--- src/rtl/memory_access_ctrl.sv ---
// Memory access controller: accepts a single read/write request, drives the
// memory interface for WAIT_CYCLES+1 cycles and returns a one-cycle ack/err.
module memory_access_ctrl #(
   parameter int              DATA_W      = 8,
   parameter int              ADDR_W      = 8,
   parameter int              WAIT_CYCLES = 2,
   parameter longint unsigned ADDR_MAX    = (64'd1 << ADDR_W) - 64'd1
) (
   input  logic              clk,
   input  logic              rst_n,
   input  logic              req,
   input  logic              we,
   input  logic [ADDR_W-1:0] addr_in,
   input  logic [DATA_W-1:0] wdata,
   output logic [DATA_W-1:0] rdata,
   output logic              ack,
   output logic              err,
   output logic              busy,
   output logic              mem_en,
   output logic              mem_we,
   output logic [ADDR_W-1:0] mem_addr,
   output logic [DATA_W-1:0] mem_wdata,
   input  logic [DATA_W-1:0] mem_rdata
);

   typedef enum logic [1:0] {
      IDLE   = 2'd0,
      ACCESS = 2'd1,
      DONE   = 2'd2
   } state_t;

   localparam logic [3:0] WAIT_LAST = 4'(WAIT_CYCLES);

   state_t     state;
   logic [3:0] cnt;
   logic       we_q;
   logic       in_range;

   assign in_range = (64'(addr_in) <= ADDR_MAX);
   assign busy     = (state != IDLE);

   // NOTE: all state and outputs update with non-blocking assignments so every
   // register sees the pre-edge values of its peers, independent of statement order.
   always_ff @(posedge clk or negedge rst_n) begin
      if (!rst_n) begin
         state     <= IDLE;
         cnt       <= 4'd0;
         we_q      <= 1'b0;
         rdata     <= '0;
         ack       <= 1'b0;
         err       <= 1'b0;
         mem_en    <= 1'b0;
         mem_we    <= 1'b0;
         mem_addr  <= '0;
         mem_wdata <= '0;
      end else begin
         ack <= 1'b0;
         err <= 1'b0;
         case (state)
            IDLE: begin
               if (req) begin
                  we_q <= we;
                  cnt  <= 4'd0;
                  if (in_range) begin
                     state     <= ACCESS;
                     mem_en    <= 1'b1;
                     mem_we    <= we;
                     mem_addr  <= addr_in;
                     mem_wdata <= wdata;
                  end else begin
                     // Out-of-range: skip the memory entirely, report at once.
                     state <= DONE;
                     ack   <= 1'b1;
                     err   <= 1'b1;
                  end
               end
            end
            ACCESS: begin
               if (cnt == WAIT_LAST) begin
                  state  <= DONE;
                  ack    <= 1'b1;
                  mem_en <= 1'b0;
                  mem_we <= 1'b0;
                  if (!we_q) rdata <= mem_rdata;
               end else begin
                  cnt <= cnt + 4'd1;
               end
            end
            DONE: begin
               state <= IDLE;
            end
            default: begin
               state <= IDLE;
            end
         endcase
      end
   end

endmodule

--- config.mk ---
export PLATFORM = asap7
export DESIGN_NAME = memory_access_ctrl
export DESIGN_NICKNAME = d
export VERILOG_FILES = /design/src/rtl/memory_access_ctrl.sv
export SDC_FILE = /design/constraint.sdc
export NUM_CORES = 1
export LEC_CHECK = 0
export BUFFER_PORTS_ARGS = -buffer_cell BUFx2_ASAP7_75t_R
export CELL_PAD_IN_SITES_DETAIL_PLACEMENT = 1
export CELL_PAD_IN_SITES_GLOBAL_PLACEMENT = 1
export CORE_MARGIN = 1
export CORE_UTILIZATION = 43
export CORNER = BC
export CTS_CLUSTER_SIZE = 8
export DETAILED_ROUTE_END_ITERATION = 10
export PLACE_DENSITY = 0.9
export SLEW_MARGIN = 40
export SYNTH_ARGS = -nofsm -noshare
export SYNTH_HDL_FRONTEND = slang
export SYNTH_SLANG_ARGS = --single-unit
--- constraint.sdc ---
# times in ps, capacitances in fF
create_clock -name clk -period 315 [get_ports clk]
set_clock_uncertainty 10 [all_clocks]
set_input_delay 31.5 -clock clk [delete_from_list [all_inputs] [get_ports clk]]
set_output_delay 31.5 -clock clk [all_outputs]
set_load 3 [all_outputs]
--- asap7_excerpts/config.mk ---
# From asap7/config.mk (excerpt)
# The design's config.mk overrides what is set with ?=.
export DONT_USE_CELLS          = *x1p*_ASAP7* *xp*_ASAP7*
export DONT_USE_CELLS          += SDF* ICG*
export MIN_ROUTING_LAYER       ?= M2
export MIN_CLK_ROUTING_LAYER   ?= M4
export MAX_ROUTING_LAYER       ?= M7
--- asap7_excerpts/tech.lef ---
# From asap7/lef/asap7_tech_1x_201209.lef (excerpt)
LAYER M1
  TYPE ROUTING ;
  DIRECTION VERTICAL ;
  PITCH 0.036 ;
  WIDTH 0.018 ;
END M1
LAYER M2
  TYPE ROUTING ;
  DIRECTION HORIZONTAL ;
  WIDTH 0.018 ;
  PITCH 0.045 0.036 ;
END M2
LAYER M3
  TYPE ROUTING ;
  DIRECTION VERTICAL ;
  PITCH 0.036 ;
  WIDTH 0.018 ;
END M3
LAYER M4
  TYPE ROUTING ;
  DIRECTION HORIZONTAL ;
  PITCH 0.048 ;
  WIDTH 0.024 ;
END M4
LAYER M5
  TYPE ROUTING ;
  DIRECTION VERTICAL ;
  PITCH 0.048 ;
  WIDTH 0.024 ;
END M5
LAYER M6
  TYPE ROUTING ;
  DIRECTION HORIZONTAL ;
  PITCH 0.064 ;
  WIDTH 0.032 ;
END M6
LAYER M7
  TYPE ROUTING ;
  DIRECTION VERTICAL ;
  PITCH 0.064 ;
  WIDTH 0.032 ;
  TYPE ROUTING ;
  DIRECTION VERTICAL ;
END M7
# From asap7/lef/asap7sc7p5t_28_R_1x_220121a.lef (excerpt)
SITE asap7sc7p5t
  CLASS CORE ;
  SIZE 0.054 BY 0.270 ;
END asap7sc7p5t
--- asap7_excerpts/setRC.tcl ---
# From asap7/setRC.tcl (excerpt)
# Resistance in kohm and capacitance in fF, per um of wire. Final timing uses extracted values instead.
set_layer_rc -layer M2 -resistance 4.62311E-02 -capacitance 1.84542E-01
set_layer_rc -layer M3 -resistance 3.63251E-02 -capacitance 1.53955E-01
set_layer_rc -layer M4 -resistance 2.03083E-02 -capacitance 1.89434E-01
set_layer_rc -layer M5 -resistance 1.93005E-02 -capacitance 1.71593E-01
set_layer_rc -layer M6 -resistance 1.18619E-02 -capacitance 1.76146E-01
set_layer_rc -layer M7 -resistance 1.25311E-02 -capacitance 1.47030E-01
set_wire_rc -signal -resistance 3.23151E-02 -capacitance 1.73323E-01
set_wire_rc -clock -resistance 5.13971E-02 -capacitance 1.44549E-01
--- asap7_excerpts/cells.lib ---
/* An excerpt, not the whole library; the values are those that the flow read. It holds, for a
   selection of cell families, the type with the most instances after synthesis. Some cells of the
   worst setup path after layout are included. Some of that path's arcs have their delay table, in
   full. Of an arc's conditions, only those that set its delay on the path are kept. Further tables
   are examples, with their first few index points only. All files have the units and conditions of
   the first. Other cells, attributes and tables are omitted. */
/* asap7/lib/NLDM/asap7sc7p5t_AO_RVT_FF_nldm_211120.lib.gz */
library (asap7sc7p5t_AO_RVT_FF_nldm_211120) {
  delay_model : table_lookup;
  capacitive_load_unit (1,ff);
  leakage_power_unit : "1pW";
  time_unit : "1ps";
  voltage_unit : "1V";
  nom_temperature : 0;
  nom_voltage : 0.77;
  operating_conditions (PVT_0P77V_0C) {
    process : 1;
    temperature : 0;
    voltage : 0.77;
  }
  cell (AO21x1_ASAP7_75t_R) {
    area : 0.08748;
    leakage_power () {
      value : 82.0151;
    }
    pin (Y) {
      direction : output;
      function : "(A1 * A2) + (B)";
    }
    pin (A1) {
      direction : input;
      capacitance : 0.620008;
    }
    pin (A2) {
      direction : input;
      capacitance : 0.634173;
    }
    pin (B) {
      direction : input;
      capacitance : 0.634463;
    }
  }
}
/* asap7/lib/NLDM/asap7sc7p5t_INVBUF_RVT_FF_nldm_220122.lib.gz */
library (asap7sc7p5t_INVBUF_RVT_FF_nldm_211120) {
  lu_table_template (delay_template_7x7_x1) {
    variable_1 : input_net_transition;
    variable_2 : total_output_net_capacitance;
  }
  cell (BUFx3_ASAP7_75t_R) {
    area : 0.08748;
    pin (Y) {
      direction : output;
      function : "A";
      timing () {
        related_pin : "A";
        timing_sense : positive_unate;
        timing_type : combinational;
        cell_rise (delay_template_7x7_x1) {
          index_1 ("5, 10, 20, 40, 80, 160, 320");
          index_2 ("1.44, 2.88, 5.76, 11.52, 23.04, 46.08, 92.16");
          values ( \
            "11.5991, 13.2707, 16.1685, 21.4832, 31.7658, 52.1587, 92.8633", \
            "13.1278, 14.7776, 17.6644, 22.9715, 33.2555, 53.6453, 94.3518", \
            "15.8255, 17.495, 20.3944, 25.6585, 35.9459, 56.3511, 97.0527", \
            "19.397, 21.1285, 24.0605, 29.4169, 39.6587, 60.0748, 100.767", \
            "24.01, 25.8579, 28.8689, 34.2457, 44.549, 64.9698, 105.804", \
            "29.7434, 31.8028, 35.0564, 40.4207, 50.6544, 71.1613, 111.883", \
            "36.184, 38.5544, 42.1955, 48.0169, 58.3653, 78.6883, 119.356" \
          );
        }
      }
    }
    pin (A) {
      direction : input;
      capacitance : 0.693513;
    }
  }
  cell (INVx1_ASAP7_75t_R) {
    area : 0.04374;
    leakage_power () {
      value : 32.6162;
    }
    pin (Y) {
      direction : output;
      function : "!A";
    }
    pin (A) {
      direction : input;
      capacitance : 0.683716;
    }
  }
  cell (INVx2_ASAP7_75t_R) {
    area : 0.05832;
    pin (Y) {
      direction : output;
      function : "!A";
      timing () {
        related_pin : "A";
        timing_sense : negative_unate;
        timing_type : combinational;
        cell_fall (delay_template_7x7_x1) {
          index_1 ("5, 10, 20, 40, 80, 160, 320");
          index_2 ("1.44, 2.88, 5.76, 11.52, 23.04, 46.08, 92.16");
          values ( \
            "4.47426, 6.20442, 9.5891, 16.3103, 29.6125, 56.3383, 109.688", \
            "5.5889, 7.70026, 11.1566, 17.8942, 31.1912, 57.9566, 111.218", \
            "7.02784, 9.84565, 14.151, 21.0103, 34.3626, 60.9401, 114.352", \
            "8.81972, 12.6278, 18.3764, 26.9845, 40.8532, 67.3162, 120.692", \
            "10.8972, 15.9492, 23.5895, 35.3561, 52.8341, 80.2448, 133.61", \
            "13.0908, 19.7824, 30.0078, 45.5245, 69.041, 104.484, 160.105", \
            "14.6247, 23.7224, 37.5652, 58.4144, 90.0868, 136.842, 207.862" \
          );
        }
      }
    }
    pin (A) {
      direction : input;
      capacitance : 1.32045;
    }
  }
}
/* asap7/lib/NLDM/asap7sc7p5t_OA_RVT_FF_nldm_211120.lib.gz */
library (asap7sc7p5t_OA_RVT_FF_nldm_211120) {
  lu_table_template (delay_template_7x7_x1) {
    variable_1 : input_net_transition;
    variable_2 : total_output_net_capacitance;
  }
  cell (OA211x2_ASAP7_75t_R) {
    area : 0.11664;
    pin (Y) {
      direction : output;
      function : "(A1 * B * C) + (A2 * B * C)";
      timing () {
        related_pin : "B";
        timing_sense : positive_unate;
        timing_type : combinational;
        when : "(A1 * A2 * C)";
        cell_fall (delay_template_7x7_x1) {
          index_1 ("5, 10, 20, 40, 80, 160, 320");
          index_2 ("1.44, 2.88, 5.76, 11.52, 23.04, 46.08, 92.16");
          values ( \
            "25.5709, 28.4498, 33.0229, 40.6906, 54.6497, 81.6411, 135.344", \
            "27.1545, 30.0301, 34.6137, 42.2793, 56.2518, 83.2508, 136.919", \
            "30.2822, 33.1619, 37.7473, 45.4664, 59.4371, 86.4662, 140.152", \
            "37.2423, 40.0897, 44.6696, 52.339, 66.1468, 93.1346, 146.809", \
            "48.6831, 51.7503, 56.5542, 64.3494, 78.3568, 105.297, 158.872", \
            "65.2794, 68.6959, 73.9071, 82.1731, 96.3258, 123.216, 176.919", \
            "90.0987, 93.9446, 99.7867, 108.586, 123.282, 150.49, 204.032" \
          );
        }
      }
    }
    pin (A1) {
      direction : input;
      capacitance : 0.541166;
    }
    pin (A2) {
      direction : input;
      capacitance : 0.570419;
    }
    pin (B) {
      direction : input;
      capacitance : 0.437017;
    }
    pin (C) {
      direction : input;
      capacitance : 0.447261;
    }
  }
}
/* asap7/lib/NLDM/asap7sc7p5t_SEQ_RVT_FF_nldm_220123.lib */
library (asap7sc7p5t_SEQ_RVT_FF_nldm_220123) {
  power_lut_template (passive_power_template_7x1) {
    variable_1 : input_transition_time;
  }
  cell (DFFASRHQNx1_ASAP7_75t_R) {
    area : 0.37908;
    leakage_power () {
      value : 190.671;
    }
    pin (QN) {
      direction : output;
      function : "IQN";
    }
    pin (CLK) {
      direction : input;
      capacitance : 0.503152;
      internal_power () {
        when : "(!D * !RESETN * !SETN * !QN)";
        rise_power (passive_power_template_7x1) {
          index_1 ("5, 10, 20");
          values ( \
            "0.3345, 0.32966, 0.324972" \
          );
        }
      }
    }
    pin (D) {
      direction : input;
      capacitance : 0.623429;
    }
    pin (RESETN) {
      direction : input;
      capacitance : 0.802909;
    }
    pin (SETN) {
      direction : input;
      capacitance : 1.16446;
    }
    ff (IQN,IQNN) {
      clear : "!SETN";
      clocked_on : "CLK";
      next_state : "!D";
      preset : "!RESETN";
    }
  }
}
=== Word level (Yosys, flattened, before mapping) ===
Index checks and enable logic that the tools add are counted.

* $add $sub $neg: 1
* Equal/unequal tests: 5
* Multiplexer cells: 13
* Bitwise gates (word level): 1
* Reductions and logical operators: 8

{| class="wikitable"
|+ Operator list
! operator !! count
|-
| 3-bit AND reduction || 3
|-
| 4-bit two-way mux || 2
|-
| 4-bit case mux with 2 select lines || 1
|-
| 2-bit inequality test, second input constant || 3
|-
| 1-bit two-way mux || 5
|-
| 4-bit by 1-bit adder with 4-bit output, second input constant || 1
|-
| 4-bit by 2-bit == test with 1-bit output, second input constant || 1
|-
| 2-bit two-way mux || 2
|-
| 1-bit case mux with 2 select lines || 2
|-
| 2-bit case mux with 2 select lines || 1
|-
| 2-bit AND reduction || 2
|-
| 2-bit nonzero test || 2
|-
| 2-bit by 1-bit == test with 1-bit output, second input constant || 1
|-
| 2-bit logical NOT || 1
|-
| 1-bit inverter || 1
|}

* Bits in registers: 34
* Bits of input ports: 28
* Output and inout bits: 29
* Word-level logic and storage cells: 37

=== Logic depth before layout (Yosys ltp) ===
* Word-level depth: 3
* Gate-level depth with buffers: 6
* Mapped depth without buffers: 4

=== Worst setup path after synthesis ===
No wires, ideal clock.

* Path kind: reg2reg
* Start: reg cnt[1]
* End: reg rdata[0]
* Arrival: 146.3 ps
* Required time: 290.3 ps
* Path slack: 144.0 ps
* Cell stages (with the launch flop): 6
* Buffers on the path: 1
* Period minus slack after synthesis: 171.0 ps
* Cells stage by stage: DFFASRHQNx1 > INVx1 > AND5x2 > BUFx6f > AND3x1 > AO21x2

* Cells in the longest elaborated chain, start to end: 2

{| class="wikitable"
|+ Ends and longest elaborated chain
! what !! RTL line !! text
|-
| from (decl) || 35 || <nowiki>logic [3:0] cnt;</nowiki>
|-
| from (signal assigned) || 86 || <nowiki>cnt <= cnt + 4'd1;</nowiki>
|-
| 4-bit by 2-bit == test with 1-bit output || 79 || <nowiki>if (cnt == WAIT_LAST) begin</nowiki>
|-
| 3-bit AND reduction (no line) || n/a ||
|-
| to (signal assigned) || 84 || <nowiki>if (!we_q) rdata <= mem_rdata;</nowiki>
|-
| to (decl) || 15 || <nowiki>output logic [DATA_W-1:0] rdata,</nowiki>
|}

Every way passes these cells.
A chain may end at the register's enable or synchronous reset.

=== Worst setup path in the final report ===
* Start: reg state[1]
* End: reg cnt[3]

* Cells in the longest elaborated chain, start to end: 3
* Elaborated cells on any way between the ends: 7

{| class="wikitable"
|+ Ends and longest elaborated chain
! what !! RTL line !! text
|-
| from (decl) || 34 || <nowiki>state_t state;</nowiki>
|-
| from (signal assigned) || 46 || <nowiki>state <= IDLE;</nowiki>
|-
| from (signal assigned) || 65 || <nowiki>state <= ACCESS;</nowiki>
|-
| from (signal assigned) || 72 || <nowiki>state <= DONE;</nowiki>
|-
| 2-bit by 1-bit == test with 1-bit output / 2-bit logical NOT (equally long branches) || 59 || <nowiki>case (state)</nowiki>
|-
| 2-bit inequality test (no line) / 2-bit nonzero test (equally long branches) || n/a ||
|-
| 3-bit AND reduction (no line) || n/a ||
|}

Parallel ways exist; a longest one is shown, timed or not.

=== The excerpt's cells in the synthesized netlist ===
{| class="wikitable"
|+ Instances and area
! library cell !! count !! area of all instances (um^2)
|-
| DFFASRHQNx1 || 34 || 12.889
|-
| INVx1 || 34 || 1.487
|-
| AO21x1 || 21 || 1.837
|-
| BUFx3 || 2 || 0.175
|-
| OA211x2 || 1 || 0.117
|-
| INVx2 || 1 || 0.058
|-
| other types (22) || 62 || 6.255
|-
| all cells || 155 || 22.818
|}

=== Cell delays on the worst setup path of the routed design ===
Extracted parasitics: loads include the wires, and delays are computed at the effective capacitance, not at the whole load.

* Path kind: reg2reg
* Clock arrival at the launching flip-flop: 35.9 ps

{| class="wikitable"
|+ Arc by arc
! library cell !! pins !! edge in and out !! wire delay to the input (ps) !! input slew (ps) !! load capacitance (fF) !! arc delay (ps) !! arrival at the output (ps)
|-
| DFFASRHQNx1 || CLK->QN || rise->rise || 0.0 || 20.4 || 5.27 || 58.5 || 94.4
|-
| AND3x1 || B->Y || rise->rise || 0.3 || 42.2 || 0.72 || 22.5 || 117.2
|-
| BUFx3 || A->Y || rise->rise || 0.0 || 9.6 || 18.10 || 27.6 || 144.9
|-
| INVx2 || A->Y || rise->fall || 3.0 || 42.4 || 15.86 || 31.6 || 179.5
|-
| OA211x2 || B->Y || fall->fall || 1.2 || 49.4 || 0.73 || 38.5 || 219.1
|-
| AO21x1 || B->Y || fall->fall || 0.1 || 9.8 || 0.79 || 16.2 || 235.4
|}

* Arrival: 235.5 ps
* Required time: 338.4 ps
* Path slack: 102.9 ps

==> results.cfg <==
[run_status]
status = finished, violations left
violations = negative hold slack

[synthesis]
synth_area_per_cell_um2 = 0.147
netlist-cell-type-count = 28
synth_cells = 155
ys_ff_latch = 34
yosysWarnings = 1
synth_area_um2 = 22.8
synth-seq-area-share_pct = 56.5

[power_and_ir_drop]
powerDensity_nw_per_um2 = 26300
p_total_uw = 784
peakVddDrop_mv = 4.16
leakagePower_nw = 13.1

[die]
dieArea_um2 = 86.2
boundaryPins = 57
die_h_um = 9.28
die_w_um = 9.28
num_rows = 26
start_util_pct = 44.9
core_um2 = 50.8

[worst_setup_path]
crit_buf_inv = 2
crit_family = buffers and inverters
r2r_slack_ps = 103
critPathKind = reg -> reg
cp.arrival_ps = 236
r2r-start = state[1]
crit_path_max_fanout = 22
slowest_stage = DFFASRHQNx1
crit_chain = AND3x1 > BUFx3 > INVx2 > OA211x2 > AO21x1
worstSetupStartpointType = flop
critPathMaxStageDelay_ps = 59
cp-end-kind = flop
required_ps = 338
worstRegToRegCells = 5
crit_start = state[1]
r2r-end = cnt[3]

[placement]
io_buffers = 55
gp_congestion = 0.534
place_area_um2 = 29.1
hpwl_um = 346

[grt]
globalRouteTotalUtil_pct = 6.65
grt_start_max_net_pins = 35
grt_overflow = 0
grt_first_pass_wirelength_um = 723
grt_pass1_vias = 1573

[layout]
fillerInstances = 391
area_growth_syn_to_layout_pct = 30.4
nets = 273
mostFrequentLayoutCell = BUFx2
fin_area_um2 = 29.8
drive_gt1_share_pct = 39.8
antennaDiodeCount = 0
final_cell_mix = BUFx2 (62), INVx1 (34), DFFASRHQNx1 (34), TIEHIx1 (34), AO21x1 (21)

[clock_network]
cts_buffer_depth = 2
clock_latency_ps = 36
numCtsBuffers = 5
cts-resized-gates = 0
cts_setup_buffers = 0
ctsRootBufferMaster = BUFx2
cts_tree = done
numClockSinks = 34
path_clk_slew_ps = 21
htree_num_levels = 2

[sta]
rsz0062_at_grt = no
period_share_pct = 67.3
worstMarginPinSlew_ps = 111
fmax_ghz = 4.71
min_period_ps = 212
whs_ps = -1.15
final-setup-viol-count = 0
slew_violations = 0
finalHoldViolCount = 2
fin_tns_setup_ps = 0
slew_headroom_pct = 65.2

[detailed_routing]
wirelength_um = 447
wl_per_cell_um = 1.51
vias_per_cell = 5.49
drcViolationCount = 0
vias = 1626
dr.pass1.iters = 2
drt-initial-drc-count = 22
ant_nets = 0

[hold_path]
worstHoldPathType = in -> async

[run]
max_cap_viol_count = 0
[logic make-up (layout without fill, tap and decap cells)]
logic type / Yosys count / count (layout) / share of synthesized area (%)
buffers and inverters: 43 / 99 / 10.3
AND/OR/NAND/NOR: 40 / 40 / 17.4
AO/OA/AOI/OAI: 35 / 35 / 14.7
flip-flops: 34 / 34 / 56.5
other: 2 / 35 / 0.383
XOR/XNOR: 1 / 1 / 0.703
[timing repair]
action | in CTS | in global routing
endpoints found under the setup margin | 0 | 0
hold buffers | 2 | 0
endpoints found under the hold margin | 3 | 0
[area by class of cell]
| type | count | area (um2) | share of cell area [%] |
|---|---|---|---|
| Tie cell | 35 | 1.53 | 5.14 |
| Multi-Input combinational cell | 76 | 7.49 | 25.2 |
| Sequential cell | 34 | 12.9 | 43.3 |
| Clock buffer | 6 | 0.539 | 1.81 |
| Inverter | 35 | 1.55 | 5.19 |
| Tap cell | 52 | 1.52 | 5.10 |
| Timing Repair Buffer | 58 | 4.24 | 14.3 |
[worst max path at each step]
stage / end / slack, ps / depth (start not counted)
finish: cnt[3] / 103 / 5
global route: cnt[3] / 96 / 5
floorplan: rdata[0] / 144 / 5
CTS: cnt[3] / 105 / 5
detailed placement: cnt[3] / 107 / 5
global placement: cnt[3] / 111 / 5
[sequential cells by signal (all words and copies together), names as in the netlist]
| name | flops |
|---|---|
| mem_addr | 8 |
| mem_wdata | 8 |
| we_q | 1 |
| rdata | 8 |
| state | 2 |
| ack | 1 |
| mem_we | 1 |
| mem_en | 1 |
| cnt | 4 |
[synth_stat cells]
cell type    number  area (um2)
AND5x1            1       0.117
INVx2             1      0.0583
TIEHIx1           1      0.0437
AO21x2            7       0.714
AND2x4            1       0.146
NAND2x1           2       0.175
OR3x4             1       0.131
BUFx3             2       0.175
BUFx2             3       0.219
OA21x2            1       0.102
AND3x1            9       0.787
OA211x2           1       0.117
AND2x2           18        1.57
XNOR2x2           1       0.160
OR5x1             1       0.117
AO21x1           21        1.84
BUFx6f            2       0.292
TIELOx1           1      0.0437
AND5x2            1       0.292
DFFASRHQNx1      34        12.9
OR3x2             1       0.102
OR4x1             2       0.204
NAND3x1           1       0.160
NOR2x1            2       0.175
AOI21x1           1       0.117
BUFx5             1       0.117
OAI21x1           4       0.467
INVx1            34        1.49
[layer usage]
| metal | track usage (%) | vias to the layer above | wire (um) |
|---|---|---|---|
| M1 | - | 623 | - |
| M2 | 14.1 | 860 | 164 |
| M3 | 12.5 | 108 | 205 |
| M4 | 3.21 | 35 | 49 |
| M5 | 3.06 | 0 | 27 |
| M6 | 0 | 0 | 0 |
| M7 | 0 | - | 0 |
[stage by stage]
stage | worst slack (ps) | std cells | util (%)
final | 103 | 296 | 58.6
after global routing | 95.5 | 296 | 58.6
after CTS | 105 | 296 | 58.6
after detailed placement | 107 | 288 | 57.2
after global placement | 111 | 288 | 57.2
after floorplan | 144 | 188 | -
[power by group]
part | total [mW] | internal [mW] | switching (mW)
clock | 0.0852 | 0.0357 | 0.0495
sequential | 0.311 | 0.262 | 0.0485
combinational | 0.388 | 0.179 | 0.209
Note: power is estimated with default switching activity, not from simulation.
